`src/rtl/execute_stage.sv`:
```
// Execute stage for a 4 x 8-bit register file: single-cycle ALU ops write back
// the cycle after acceptance; MUL runs an 8-step shift-add before its write-back.
module execute_stage (
  input  logic       clk,
  input  logic       rst,
  input  logic       op_valid,
  output logic       op_ready,
  input  logic [2:0] opcode,
  input  logic [1:0] dest_reg,
  input  logic [7:0] operand_a,
  input  logic [7:0] operand_b,
  output logic [7:0] write_data,
  output logic [1:0] write_reg,
  output logic       write_reg_en,
  output logic [2:0] czn,
  output logic       busy
);
  localparam logic [2:0] OP_ADD = 3'd0, OP_SUB = 3'd1, OP_AND = 3'd2, OP_OR = 3'd3,
                         OP_XOR = 3'd4, OP_SHL = 3'd5, OP_MUL = 3'd6, OP_NOP = 3'd7;

  typedef enum logic [1:0] {S_IDLE, S_MUL, S_WB} state_t;

  state_t      state_q, state_d;
  logic [7:0]  write_data_q, write_data_d;
  logic [1:0]  write_reg_q, write_reg_d;
  logic [2:0]  czn_q, czn_d;
  logic [1:0]  dest_q, dest_d;
  logic [15:0] acc_q, acc_d;
  logic [15:0] mcand_q, mcand_d;
  logic [7:0]  mplier_q, mplier_d;
  logic [3:0]  cnt_q, cnt_d;

  logic [8:0]  alu_full;
  logic [7:0]  alu_res;
  logic        alu_c;
  logic        accept;

  assign op_ready     = (state_q != S_MUL);
  assign busy         = (state_q == S_MUL);
  assign write_reg_en = (state_q == S_WB);
  assign write_data   = write_data_q;
  assign write_reg    = write_reg_q;
  assign czn          = czn_q;
  assign accept       = op_valid && op_ready;

  // Bit 8 of the 9-bit add/sub is carry-out for ADD and borrow for SUB.
  always_comb begin
    alu_full = 9'd0;
    alu_c    = 1'b0;
    case (opcode)
      OP_ADD:  begin alu_full = {1'b0, operand_a} + {1'b0, operand_b}; alu_c = alu_full[8]; end
      OP_SUB:  begin alu_full = {1'b0, operand_a} - {1'b0, operand_b}; alu_c = alu_full[8]; end
      OP_AND:  alu_full = {1'b0, operand_a & operand_b};
      OP_OR:   alu_full = {1'b0, operand_a | operand_b};
      OP_XOR:  alu_full = {1'b0, operand_a ^ operand_b};
      OP_SHL:  begin alu_full = {1'b0, operand_a[6:0], 1'b0}; alu_c = operand_a[7]; end
      default: alu_full = 9'd0;
    endcase
    alu_res = alu_full[7:0];
  end

  always_comb begin
    state_d      = state_q;
    write_data_d = write_data_q;
    write_reg_d  = write_reg_q;
    czn_d        = czn_q;
    dest_d       = dest_q;
    acc_d        = acc_q;
    mcand_d      = mcand_q;
    mplier_d     = mplier_q;
    cnt_d        = cnt_q;
    if (state_q == S_MUL) begin
      acc_d    = acc_q + (mplier_q[0] ? mcand_q : 16'd0);
      mcand_d  = {mcand_q[14:0], 1'b0};
      mplier_d = {1'b0, mplier_q[7:1]};
      cnt_d    = cnt_q + 4'd1;
      if (cnt_q == 4'd7) begin
        state_d      = S_WB;
        write_data_d = acc_d[7:0];
        write_reg_d  = dest_q;
        czn_d        = {acc_d[7], (acc_d[7:0] == 8'd0), (acc_d[15:8] != 8'd0)};
      end
    end else begin
      state_d = S_IDLE;
      if (accept) begin
        case (opcode)
          OP_NOP: state_d = S_IDLE;
          OP_MUL: begin
            state_d  = S_MUL;
            dest_d   = dest_reg;
            acc_d    = 16'd0;
            mcand_d  = {8'd0, operand_a};
            mplier_d = operand_b;
            cnt_d    = 4'd0;
          end
          default: begin
            state_d      = S_WB;
            write_data_d = alu_res;
            write_reg_d  = dest_reg;
            czn_d        = {alu_res[7], (alu_res == 8'd0), alu_c};
          end
        endcase
      end
    end
  end

  always_ff @(posedge clk or negedge rst) begin
    if (!rst) begin
      state_q      <= S_IDLE;
      write_data_q <= 8'd0;
      write_reg_q  <= 2'd0;
      czn_q        <= 3'd0;
      dest_q       <= 2'd0;
      acc_q        <= 16'd0;
      mcand_q      <= 16'd0;
      mplier_q     <= 8'd0;
      cnt_q        <= 4'd0;
    end else begin
      state_q      <= state_d;
      write_data_q <= write_data_d;
      write_reg_q  <= write_reg_d;
      czn_q        <= czn_d;
      dest_q       <= dest_d;
      acc_q        <= acc_d;
      mcand_q      <= mcand_d;
      mplier_q     <= mplier_d;
      cnt_q        <= cnt_d;
    end
  end
endmodule

```
`config.mk`:
```
export PLATFORM = asap7
export DESIGN_NAME = execute_stage
export DESIGN_NICKNAME = d
export VERILOG_FILES = /design/src/rtl/execute_stage.sv
export SDC_FILE = /design/constraint.sdc
export NUM_CORES = 1
export LEC_CHECK = 0
export BUFFER_PORTS_ARGS = -buffer_cell BUFx2_ASAP7_75t_R
export CAP_MARGIN = 15
export CELL_PAD_IN_SITES_DETAIL_PLACEMENT = 0
export CELL_PAD_IN_SITES_GLOBAL_PLACEMENT = 1
export CORE_UTILIZATION = 50
export CORNER = WC
export CTS_BUF_LIST = BUFx8_ASAP7_75t_R
export DETAILED_ROUTE_END_ITERATION = 10
export PLACE_DENSITY_LB_ADDON = 0.1
export SLEW_MARGIN = 40
export SYNTH_ARGS = -nofsm -noshare
export SYNTH_HDL_FRONTEND = slang
export SYNTH_SLANG_ARGS = --single-unit
```
`constraint.sdc`:
```
# times in ps, capacitances in fF
create_clock -name clk -period 950 [get_ports clk]
set_input_delay 142.5 -clock clk [delete_from_list [all_inputs] [get_ports clk]]
set_output_delay 142.5 -clock clk [all_outputs]
set_load 0.5 [all_outputs]
```
Yosys cells after proc, flatten, opt, wreduce, memory -nomap -nowiden:

Index checks and enable logic that the tools add are counted.

* flip-flop bits (word level): 61
* latch bits: 0
* bits in writable memories: 0
* bits in read-only memories: 0
* bits of input ports: 24
* output and inout port bits: 16
* word-level logic and storage cells: 72
* memories: 0

* add/sub/neg operators: 4
* multiply operators: 0
* div/mod/pow operators: 0
* magnitude comparators: 0
* equal/unequal tests: 13
* shift-type cells: 0
* mux-type cells: 31
* bitwise logic cells: 4
* reductions and logical operators: 11

Operators by type and width (count)
* 2-to-1 mux 16 bit: 7
* 2-to-1 mux 8 bit: 7
* case mux 8 bit (6 select lines): 1
* adder 16 bit: 1
* logical NOT 8 bit: 2
* 2-to-1 mux 2 bit: 7
* equality test 3 bit, second input constant: 4
* 2-to-1 mux 3 bit: 4
* 2-to-1 mux 4 bit: 3
* adder 8 x 8 -> 9 bit: 1
* subtractor 8 x 8 -> 9 bit: 1
* AND 8 bit: 1
* OR 8 bit: 1
* nonzero test 8 bit: 1
* XOR 8 bit: 1
* equality test 3 x 2 -> 1 bit, second input constant: 2
* inequality test 2 x 1 -> 1 bit, second input constant: 3
* AND reduction 3 bit: 2
* adder 4 x 1 -> 4 bit, second input constant: 1
* equality test 4 x 3 -> 1 bit, second input constant: 1
* case mux 2 bit (2 select lines): 1
* nonzero test 2 bit: 2
* equality test 3 x 1 -> 1 bit, second input constant: 1
* logical NOT 3 bit: 1
* 7 further kinds: 7

Longest topological paths before layout:

Gate-level depths: netlist of run 1.

* word-level depth: 6
* gate-level depth with buffers: 16
* mapped depth without buffers: 16

Worst setup path before layout of run 1:

No wires, ideal clock.

* kind: input port to flip-flop
* start point: in operand_a[0]
* end point: reg czn_q[1] (netlist: czn[1])
* data arrival time: 719.0 ps
* data required time: 910.7 ps
* setup slack: 191.6 ps
* stages on the path: 16
* cell sequence: INVx1 -> AND2x2 -> FAx1 -> INVx1 -> MAJx2 -> MAJx2 -> MAJx2 -> MAJx2 -> FAx1 -> INVx1 -> XNOR2x2 -> AO32x1 -> AO21x1 -> AO21x1 -> OR4x1 -> AOI22x1

* word-level cells in the longest chain between the ends: 6

RTL lines
* start: declaration: RTL line 10 `input logic [7:0] operand_a,`
* subtractor 8 x 8 -> 9 bit (tied with other cells): RTL line 52 `OP_SUB: begin alu_full = {1'b0, operand_a} - {1'b0, operand_b}; alu_c = alu_full[8]; end`
* case mux 8 bit (6 select lines) *: RTL line 50 `case (opcode)`
* logical NOT 8 bit *: RTL line 100 `czn_d = {alu_res[7], (alu_res == 8'd0), alu_c};`
* 2-to-1 mux 3 bit *: RTL line 86 `case (opcode)`
* 2-to-1 mux 3 bit *: RTL line 85 `if (accept) begin`
* 2-to-1 mux 3 bit *: RTL line 72 `if (state_q == S_MUL) begin`
* end signal: assignment: RTL line 122 `czn_q <= czn_d;`
* end: declaration: RTL line 26 `logic [2:0] czn_q, czn_d;`

Every way passes the cells marked *; elsewhere a longest branch is shown, timed or not. The select of a mux whose other input is x is not followed.
A chain may end at the register's enable or synchronous reset.

Worst setup path in the final report of run 1:

Same ends and word-level chain as after synthesis.

==> results list, run 1 <==
- The critical path is of the input pin to register type.
- Critical path launch point: operand_a[0]
* FF-to-FF Start: mplier_q[0]
* Clock power share: 15.4%
* Max-capacitance violation count: 0
- Number of instances in the synthesized netlist: 577
* Path class of the lowest-slack min-delay path: input pin to async pin
- STA classifies the critical path endpoint as a register.
* Total cell area at the placement stage: 80.6 um2
* Leak: 0.824 uW
* Power density cells: 4250 mW/mm2
- In this run the remaining antenna-violating nets after routing total 0.
* Outcome: complete, no violations
* I/O Buffers: 39
- In this run the power spent charging and discharging nets is 144 uW.
- Gates resized during post-CTS repair numbered 0.
- Once the clock tree was built, the setup fixing pass inserted 0 buffers.
* Final cell area excluding filler cells: 83.5 um2
- The H-tree generated during clock tree synthesis spans 3 levels.
- Detailed-routing wirelength on M2: 666 um
- Average size of a mapped cell: 0.131 um2
* Number of inserted diodes: 0
* Count of hold buffers inserted by post-cts repair: 0
- Once the floorplan was initialized, standard cells occupied 50.9% of the core.
- Registers are responsible for 31.3% of the overall power.
* # fillers: 812
* Total M3 wirelength after detailed routing: 785 um
- End of the critical path: czn[1]
- By area, the combinational part of the netlist is dominated by compound AO/OA/AOI/OAI gates.
- For the pin with the worst max-slew slack, the measured transition is 185 ps.
- In the synthesized netlist the dominant register cell turns out to be DFFASRHQNx1_ASAP7_75t_R.
* Unrepaired setup endpoints after global routing: no
- CP arrival: 792 ps
* Iteration-0 DRC count of the detailed router: 207
* Internal power summed over all cells: 211 uW
- Of all nets on the critical path, the largest fanout is 6.
- Clk root buf: BUFx8_ASAP7_75t_R
* Post-route setup TNS: 0 ps
- Routability-driven placement finished with a final weighted congestion of 0.564.
- The number of cells on the worst reg-to-reg path is 10.
* Parity-gate share of the synthesized area counting xor and xnor cells: 10.9%
* Max-slew headroom at the worst pin: 42.3%
- In this run, the combinational gates consume 53.3% of the power.
- Number of max-slew violations in the final report: 0
* Fin nets: 676
- VDD sags by at most 1.42 mV.
- Count of cell types in the netlist: 40
- Area of the core region: 149 um2
- The floorplan has 45 rows.
- Timing-limited maximum frequency: 1.33 GHz
- Flip-flop and latch count after synthesis: 60
- The area growth from synthesis to layout is 10.0%.
* Number of global-route vias before repair: 5092
* Die footprint: 205 um2
- Reg-to-reg critical path endpoint: czn[0]
* Clock period minus worst slack: 752 ps
- Of the total synthesized cell area, the portion taken by AND, OR, NAND and NOR gates is 18.5%.
- Adder-cell area share of the yosys netlist: 7.05%
- Summed over all layers, the global routing overflow is 0.
- The final count of hold timing violations came to 0.
- Average wire per cell in the routed design: 2.18 um
- The first global-routing pass estimated 2.59 mm of wire.
* Vias after detailed routing: 5561
* Clk Latency, worst-skew pair: 77 ps
* Final setup violation count: 0
- TritonCTS clock tree: built
- Die Height: 14.3 um
- Between clock sinks in the finished design, the worst skew comes to 4.85 ps.
* Pin count of the biggest net entering global routing: 43
- The mapped netlist covers 75.9 um2.
- In this run switching power makes up 40.4% of total power.
- Clock Path Buffers: 2
- Counting the buffers created by CTS gives 9.
* Complex-gate fraction of the synthesized area: 24.9%
- Across the whole layout, storage elements account for 22.7 um2.
* Fraction of the yosys area taken by sequential cells: 30.0%
- STA puts the critical path data required time at 990 ps.
* Share of final-layout standard cells stronger than drive strength 1: 38.5%
* Remaining design rule violation count: 0
- Tcrit/Tclk final: 79.1%
* GRT Overall Usage: 9.75%
- After clock tree synthesis, the clock-pin slew on the worst setup and hold paths is 24 ps.
* Routed wl M4: 136 um
- The worst setup path is launched from an input pin.
- Multi-input gate area: 46.5 um2
* Floorplan die width: 14.3 um
* Top-level I/O count: 40
- Clock net sink count: 60
- Detail-routed via count per cell: 7.49
- Syn. warnings: 1
- Summed over all layers, the routed wires come to 1.62 mm.
- The largest registers in the layout are acc_q: 16 flops, mcand_q: 16 flops, mplier_q: 8 flops.
- Drt pass-1 iters: 4
- Setup slack on the worst reg-to-reg path comes out at 264 ps.
- Half-perimeter wire length after placement: 1.17 mm
- Asr flop ratio synth: 100%
-- power by group through the flow --
stage / clock network (uW) / logic [uW] / registers [uW]
2_1_floorplan: 0 / 189 / 93.9
3_3_place_gp: 0 / 186 / 112
3_5_place_dp: 0 / 187 / 112
4_1_cts: 55.4 / 188 / 111
5_1_grt: 57.4 / 199 / 113
6_report: 54.7 / 189 / 111
-- metal layers --
layer | global-route usage [%] | vias up | share of wire [%]
M1 | - | 2045 | -
M2 | 24.3 | 3204 | 41
M3 | 18.7 | 283 | 49
M4 | 2.50 | 29 | 8.4
M5 | 2.13 | 0 | 1.8
M6 | 0 | 0 | 0
M7 | 0 | - | 0
-- cell families after synthesis --
group           after synthesis
fa+ha+maj                    38
flops                        60
simple gates                155
other cells                   1
compound gates              162
buf+inv                     110
xor+xnor                     51
-- worst max-delay path, stage by stage --
cell                 delay, ps
BUFx2_ASAP7_75t_R           32
INVx1_ASAP7_75t_R           24
AND2x2_ASAP7_75t_R          36
FAx1_ASAP7_75t_R            46
INVx1_ASAP7_75t_R           27
MAJx2_ASAP7_75t_R           46
MAJx2_ASAP7_75t_R           46
MAJx2_ASAP7_75t_R           44
MAJx2_ASAP7_75t_R           45
FAx1_ASAP7_75t_R            31
INVx1_ASAP7_75t_R           31
XNOR2x2_ASAP7_75t_R         45
AO32x1_ASAP7_75t_R          46
AO21x1_ASAP7_75t_R          34
AO21x1_ASAP7_75t_R          37
OR4x1_ASAP7_75t_R           55
AOI22x1_ASAP7_75t_R         23
-- how the worst min path moves through the flow --
stage                 from          end  slack [ps]  depth (start not counted)
2_1_floorplan  mplier_q[6]  mplier_q[5]          79                          1
3_3_place_gp   mplier_q[7]  mplier_q[6]          80                          1
3_5_place_dp   mplier_q[5]  mplier_q[4]          84                          1
4_1_cts                rst  mcand_q[11]          78                          1
5_1_grt                rst  mcand_q[11]          74                          1
6_report               rst  mcand_q[11]          73                          1
-- final cells by class --
cell class	instances	area share (%)
multi-input cells	406	55.7
flip-flops and latches	60	27.3
repair buffers	50	4.91
inverters	60	3.18
well taps	90	3.14
tie cells	60	3.14
clock buffers	9	1.89
clock inverters	7	0.751
-- cells in the mapped netlist, types with 15 or more instances --
cell	number	area share, %
DFFASRHQNx1_ASAP7_75t_R	60	30
INVx1_ASAP7_75t_R	60	3.5
BUFx2_ASAP7_75t_R	40	3.8
MAJx2_ASAP7_75t_R	33	5.7
AO21x1_ASAP7_75t_R	32	3.7
NOR2x1_ASAP7_75t_R	32	3.7
OR2x2_ASAP7_75t_R	30	3.5
OA211x2_ASAP7_75t_R	28	4.3
XNOR2x2_ASAP7_75t_R	28	5.9
NAND2x1_ASAP7_75t_R	25	2.9
AOI21x1_ASAP7_75t_R	24	3.7
OR3x1_ASAP7_75t_R	24	2.8
OAI21x1_ASAP7_75t_R	19	2.9
XOR2x2_ASAP7_75t_R	19	4.0
OA21x2_ASAP7_75t_R	18	2.4
AND2x2_ASAP7_75t_R	15	1.7
AO32x1_ASAP7_75t_R	15	2.3
-- placed cells by master, fill, tap and decap left out, types with 9 or more instances in the layout --
cell,synthesis,routed
DFFASRHQNx1_ASAP7_75t_R,60,60
TIEHIx1_ASAP7_75t_R,1,60
INVx1_ASAP7_75t_R,60,59
BUFx2_ASAP7_75t_R,40,41
MAJx2_ASAP7_75t_R,33,33
NOR2x1_ASAP7_75t_R,32,32
AO21x1_ASAP7_75t_R,32,32
OR2x2_ASAP7_75t_R,30,30
OA211x2_ASAP7_75t_R,28,28
XNOR2x2_ASAP7_75t_R,28,28
NAND2x1_ASAP7_75t_R,25,25
OR3x1_ASAP7_75t_R,24,24
AOI21x1_ASAP7_75t_R,24,24
OAI21x1_ASAP7_75t_R,19,19
XOR2x2_ASAP7_75t_R,19,19
OA21x2_ASAP7_75t_R,18,18
AND2x2_ASAP7_75t_R,15,15
AO32x1_ASAP7_75t_R,15,15
AND3x1_ASAP7_75t_R,10,10
OR4x1_ASAP7_75t_R,10,10
BUFx8_ASAP7_75t_R,0,9
-- metrics by stage --
stage	hold slack, ps	total power, uW	worst slack, ps	instances	utilization, %
floorplan	79.1	283	192	636	-
global placement	80.2	297	123	722	54.1
detailed placement	83.6	299	116	722	54.1
CTS	77.7	355	196	738	55.6
global route	73.6	369	183	742	56.0
finish	73.1	355	198	742	56.0
Power figures use the tool's default switching activity.
==> run 2, diff against run 1 <==
==> constraint.sdc (replaced) <==
# times in ps, capacitances in fF
create_clock -name clk -period 730 [get_ports clk]
set_input_delay 109.5 -clock clk [delete_from_list [all_inputs] [get_ports clk]]
set_output_delay 109.5 -clock clk [all_outputs]
set_load 0.5 [all_outputs]
==> results list, run 2 (synthesis results as in run 1) <==
- Clock period minus worst slack: 678 ps
- Path class of the lowest-slack min-delay path: input pin to async pin
* I/O Buffers: 39 (unchanged)
* Post-CTS setup buffers: 0 (unchanged)
- The number of gates resized after CTS was 0 (unchanged).
- The critical path data arrival time came to 716 ps (-76 ps).
* Number of max-slew violations in the final report: 0 (unchanged)
- CTS placed an instance of BUFx8_ASAP7_75t_R at the clock tree root.
* Number of inserted diodes: 0 (unchanged)
- Clock net sink count: 60 (unchanged)
- Worst-path cell with the longest stage delay: OR4x1_ASAP7_75t_R
* Area of the core region: 149 um2 (unchanged)
- The mean number of vias per cell came to 7.30 (-2.6%).
* Top-level I/O count: 40 (unchanged)
* Most used cells in the layout excluding fill and tap cells: INVx1_ASAP7_75t_R (60), DFFASRHQNx1_ASAP7_75t_R (60), TIEHIx1_ASAP7_75t_R (60)
- The summed negative setup slack over all endpoints is 0 ps (unchanged).
- Worst Path Buf+Inv: 4 (unchanged)
* Vias after detailed routing: 5518 (-0.77%)
- The largest registers in the layout are acc_q: 16 flops, mcand_q: 16 flops, mplier_q: 8 flops.
* Critical path class: input pin to register
* Timing-limited maximum frequency: 1.48 GHz
* H-tree depth: 3 (unchanged)
- Power density cells: 5470 mW/mm2 (+29%)
- TritonCTS built the clock tree.
- Max-capacitance violation count: 0 (unchanged)
* Final setup violation count: 0 (unchanged)
- Global-route wire length before repair: 2.61 mm (+0.69%)
* Final wirelength: 1.62 mm (+0.37%)
* Floorplan die width: 14.3 um (unchanged)
- Transition at the pin with the smallest max-transition slack: 175 ps (-9.97 ps)
- Number of hold violations in the final report: 0 (unchanged)
- The largest stage delay on the critical path is 55 ps (about the same).
- Maximum fanout count along the critical path: 2 (-4)
* Clk Latency, worst-skew pair: 76 ps (about the same)
- Weighted congestion reported at the end of routability-driven placement: 0.564 (+0.11%)
- The post-layout net count was 690 (+2.1%).
- Iteration-0 DRC count of the detailed router: 168 (-19%)
- Final setup skew: 4.73 ps (-0.122 ps)
- The combined global-route utilization of all metal layers was 9.79% (+0.038 points).
- Average wire per cell in the routed design: 2.15 um (-1.5%)
* VDD IR-drop max: 1.73 mV (+21%)
- Leak: 0.843 uW (+2.3%)
- The flow ran to the end, and the final reports show no timing, DRC or antenna violations.
- The height of the die came to 14.3 um (unchanged).
- The pin count of the biggest net entering global routing came to 41 (-4.7%).
- Ordered list of cells on the worst path: BUFx2, INVx1, AND2x2, FAx1, INVx1, MAJx2, MAJx2, MAJx2, MAJx2, FAx1, INVx1, XNOR2x2, AO32x1, AO21x1, AO21x1, OR4x1, AOI22x1
* Starting density of the core: 50.9% (unchanged)
* Critical path's most frequent cell: MAJx2_ASAP7_75t_R
- Total cell area at the placement stage: 81.7 um2 (+1.3%)
* Data required time of the critical path: 769 ps (-222 ps)
- CP top delay family: adder cells
* Cell row count: 45 (unchanged)
- Layout Utilization: 56.8% (+0.78 points)
- Share of final-layout standard cells stronger than drive strength 1: 39.6% (+1.1 points)
* # fillers: 833 (+2.6%)
* CTS clk-pin slew, worst paths: 24 ps (about the same)
- The final non-filler cell area is 84.6 um2 (+1.4%).
- Number of nets still failing antenna checks after routing: 0 (unchanged)
- The number of CTS-inserted buffers is 9 (unchanged).
- The residual DRC count was 0 (unchanged).
* Number of global-route vias before repair: 5162 (+1.4%)
* Kind of end point of the critical path: register
* Half-perimeter wire length after placement: 1.18 mm (+0.48%)
- Congestion Overflow GR: 0 (unchanged)
- Startpoint type of the worst setup path: input pin
* Clock Path Buffers: 2 (unchanged)
- The number of search-and-repair iterations in the first detailed-routing pass is 4 (unchanged).
- Tcrit/Tclk final: 92.8%
- Die footprint: 205 um2 (unchanged)
- The number of hold buffers added after cts was 0 (unchanged).
- Compared with the post-synthesis result, the final layout area differs by 11.6%.
* Max-slew headroom at the worst pin: 45.4% (+3.1 points)
- Setup repair after global routing left no endpoint under its margin.
[run 2: changes by cell type in the layout (fill, tap and decap cells not counted), moves of 2 or more]
cell               change
BUFx2_ASAP7_75t_R     +14
BUFx3_ASAP7_75t_R      -3
BUFx5_ASAP7_75t_R      +2
INVx4_ASAP7_75t_R      +2
INVx6_ASAP7_75t_R      -2
[run 2: layout make-up]
class / instances / area (um2) / share of cell area, %
Tie cell: 60 / 2.62 / 3.10
Clock inverter: 6 / 0.481 / 0.569
Multi-Input combinational cell: 406 / 46.5 / 55.0
Timing Repair Buffer: 64 / 5.23 / 6.19
Inverter: 60 / 2.65 / 3.14
Tap cell: 90 / 2.62 / 3.10
Sequential cell: 60 / 22.7 / 26.9
Clock buffer: 10 / 1.75 / 2.07
[run 2: worst paths after layout]
| path | start | end | slack (ps) | cells past startpoint |
|---|---|---|---|---|
| max | operand_a[0] | czn[1] | 52 | 17 |
| min | rst | mcand_q[10] | 26 | 1 |
| max reg2reg | mplier_q[0] | czn[0] | 81 | 10 |
| min reg2reg | mplier_q[1] | mplier_q[0] | 84 | 1 |
| max in group asynchronous | rst | cnt_q[2] | 535 | 3 |
| min in group clk | dest_reg[1] | dest_q[1] | 68 | 2 |
[run 2: report_power, final]
group,total [uW],internal (uW),leakage [uW],switching (uW)
registers,142,102,0.135,40.5
clock network,72.2,39.2,0.0404,32.9
logic,248,136,0.667,111
[run 2: per-stage QoR]
step           hold WS, ps  instances  setup WS (ps)  total power [uW]
5_1_grt               22.9        756           37.5               481
3_5_place_dp          82.3        736          -28.1               390
6_report              26.3        756           52.3               463
2_1_floorplan         79.1        636           4.65               368
4_1_cts               61.0        752           52.7               462
3_3_place_gp          80.6        736          -24.6               388
[run 2: routing by layer]
metal,routed length (um),track usage [%]
M2,678,23.9
M3,790,19.3
M4,125,2.16
M5,28,2.31
M6,0,0
M7,0,0
==> run 3, diff against run 2 <==
==> constraint.sdc (replaced) <==
# times in ps, capacitances in fF
create_clock -name clk -period 625 [get_ports clk]
set_input_delay 93.75 -clock clk [delete_from_list [all_inputs] [get_ports clk]]
set_output_delay 93.75 -clock clk [all_outputs]
set_load 0.5 [all_outputs]
==> results list, run 3 (synthesis results as in run 1) <==
- Most used cells in the layout excluding fill and tap cells: BUFx2_ASAP7_75t_R (92), DFFASRHQNx1_ASAP7_75t_R (60), TIEHIx1_ASAP7_75t_R (60)
- The residual DRC count came to 0 (unchanged).
- The post-layout net count is 727 (+5.4%).
- The row count was 45 (unchanged).
- Setup repair after global routing could not meet its margin everywhere.
- Pin count of the biggest net entering global routing: 45 (+9.8%)
* TritonCTS clock tree: built
- Multi-input gate area: 46.6 um2 (+0.13%)
- The via count was 5742 (+4.1%).
- Clock Path Buffers: 2 (unchanged)
* Drt pass-1 iters: 3 (-1)
- The worst setup skew after layout is 4.24 ps (-0.496 ps).
- Share of final-layout standard cells stronger than drive strength 1: 42.9% (+3.2 points)
* Leak: 0.891 uW (+5.7%)
- The number of routed nets with antenna violations was 0 (unchanged).
* Clock period minus worst slack: 632 ps
- The critical path data arrival time was 670 ps (-46 ps).
* GRT Overall Usage: 10.1% (+0.28 points)
- The power share of the clock group is 14.2% (-1.4 points).
* Max incr delay on CP: 55 ps (about the same)
- Path class of the lowest-slack min-delay path: input pin to async pin
* Startpoint type of the worst setup path: input pin
- The cell that appears most often on the critical path is MAJx2_ASAP7_75t_R.
* Final wirelength: 1.65 mm (+1.4%)
- The library cell used most frequently in the layout, excluding fill and tap cells, is BUFx2_ASAP7_75t_R.
- Maximum fanout count along the critical path: 2 (unchanged)
- Reported net switching power: 218 uW (+18%)
- The count of fill cells added during filler insertion is 829 (-0.48%).
* CTS buffer count: 9 (unchanged)
- Clk Latency, worst-skew pair: 75 ps (about the same)
- The final antenna diode count came to 0 (unchanged).
- The checks that failed: setup timing.
* Outcome: finished with violations
* Syn-to-layout area delta: 15.2%
- The mean number of vias per cell was 7.25 (-0.67%).
* VDD IR-drop max: 2.61 mV (+51%)
- STA classifies the critical path endpoint as a register.
- The share of power burned in registers was 28.6% (-2.2 points).
- Area of the core region: 149 um2 (unchanged)
* Weighted congestion reported at the end of routability-driven placement: 0.560 (-0.87%)
* H-tree depth: 3 (unchanged)
- The half-perimeter wire length of the detailed placement result is 1.26 mm (+6.9%).
- The required time of the critical path is 663 ps (-106 ps).
- Sequential standard cell area: 22.7 um2 (unchanged)
- On the critical path, the stage with the largest delay is an instance of OR4x1_ASAP7_75t_R.
- Iteration-0 DRC count of the detailed router: 164 (-2.4%)
* Total M3 wirelength after detailed routing: 827 um (+4.7%)
* Ordered list of cells on the worst path: BUFx12f, INVx11, AND2x4, FAx1, INVx1, MAJx2, MAJx2, MAJx2, MAJx2, FAx1, INVx1, XNOR2x2, AO32x1, AO21x1, AO21x1, OR4x1, AOI22x1
* CTS clk-pin slew, worst paths: 21 ps (-3 ps)
- The final-report max-slew violation count was 0 (unchanged).
* Number of standard cells in the layout, taps in and fillers out: 792 (+4.8%)
- The number of clock sinks came to 60 (unchanged).
- The worst-margin pin slew came to 180 ps (+5.33 ps).
- The total routed wire length on the M2 layer is 667 um (-1.6%).
* Count of hold buffers inserted by post-cts repair: 0 (unchanged)
- The internal power consumption was 338 uW (+22%).
* Number of hold violations in the final report: 0 (unchanged)
* Power density cells: 6370 mW/mm2 (+16%)
- Top-level I/O count: 40 (unchanged)
* CP top delay family: adder cells
- Part of the total power dissipated in combinational logic: 57.2% (+3.5 points)
- Tcrit/Tclk final: 101%
* Top flop regs: acc_q: 16 flops, mcand_q: 16 flops, mplier_q: 8 flops
- The initial standard-cell utilization of the core came to 50.9% (unchanged).
* Timing-limited maximum frequency: 1.58 GHz
* Routed wl M4: 121 um (-3.2%)
* Die Height: 14.3 um (unchanged)
- Clk root buf: BUFx8_ASAP7_75t_R
* Congestion Overflow GR: 0 (unchanged)
- The average wire per standard cell came to 2.08 um (-3.2%).
* Final cell area excluding filler cells: 87.4 um2 (+3.3%)
- Worst Path Buf+Inv: 4 (unchanged)
- The number of I/O port buffers is 39 (unchanged).
* Max-slew headroom at the worst pin: 43.7% (-1.7 points)
* Placed cells: 775 (+5.3%)
- The reported max-cap violation count came to 0 (unchanged).
* Final setup violation count: 2 (+2)
* Least setup slack across all paths after layout: -6.86 ps (-59.1 ps)
* Critical path class: input pin to register
* Global-route wire length before repair: 2.69 mm (+3.1%)
* Floorplan die width: 14.3 um (unchanged)
- The area of placed instances came to 84.8 um2 (+3.8%).
- The via count of the first global-routing pass is 5408 (+4.8%).
- The area enclosed by the die boundary is 205 um2 (unchanged).
- The switching portion of total power was 39.2% (-0.74 points).
- The summed negative setup slack over all endpoints came to -8.92 ps (-8.92 ps).
[run 3: through the flow]
stage | power [uW] | hold slack [ps] | util (%) | worst slack [ps]
2_1_floorplan | 432 | 65.5 | - | -65.6
3_3_place_gp | 471 | 81.5 | 56.9 | -128
3_5_place_dp | 475 | 84.6 | 56.9 | -130
4_1_cts | 556 | 49.7 | 58.6 | -7.73
5_1_grt | 579 | 48.7 | 58.7 | -20.7
6_report | 557 | 50.0 | 58.7 | -6.86
[run 3: final timing paths]
kind	slack [ps]	from	depth (start not counted)	end
setup / recovery	-7	operand_a[0]	17	czn[1]
hold reg to reg	85	mplier_q[2]	1	mplier_q[1]
min in group clk	52	dest_reg[1]	2	dest_q[1]
max in group asynchronous	437	rst	2	mplier_q[0]
hold / removal	50	rst	1	mcand_q[10]
setup reg to reg	13	mplier_q[0]	10	czn[0]
[run 3: repair_timing]
| action | CTS | global route |
|---|---|---|
| resized for setup | 8 | 1 |
| pin swaps | 5 | 4 |
| setup buffers | 1 | 2 |
| endpoints found under the setup margin | 3 | 3 |
[run 3: cell type report]
class	count	share of cell area (%)
tap	90	3.00
clock buffer	10	2.00
timing repair buffer	101	9.06
sequential	60	26.0
multi-input combinational	406	53.3
inverter	60	3.20
tie	60	3.00
clock inverter	5	0.400
[run 3: power groups by stage]
stage               clock network (uW)  registers [uW]  logic, uW
floorplan                            0             143        289
global placement                     0             160        311
detailed placement                   0             161        314
CTS                               79.7             159        317
global route                      83.1             163        334
finish                            78.9             159        319
[run 3: routing by layer]
layer	GRT usage, %	up-vias	part of all wire (%)
M1	-	2145	-
M4	2.41	31	7.4
M3	20.6	284	50
M6	0	0	0
M5	2.23	0	1.8
M2	23.6	3282	41
M7	0	-	0
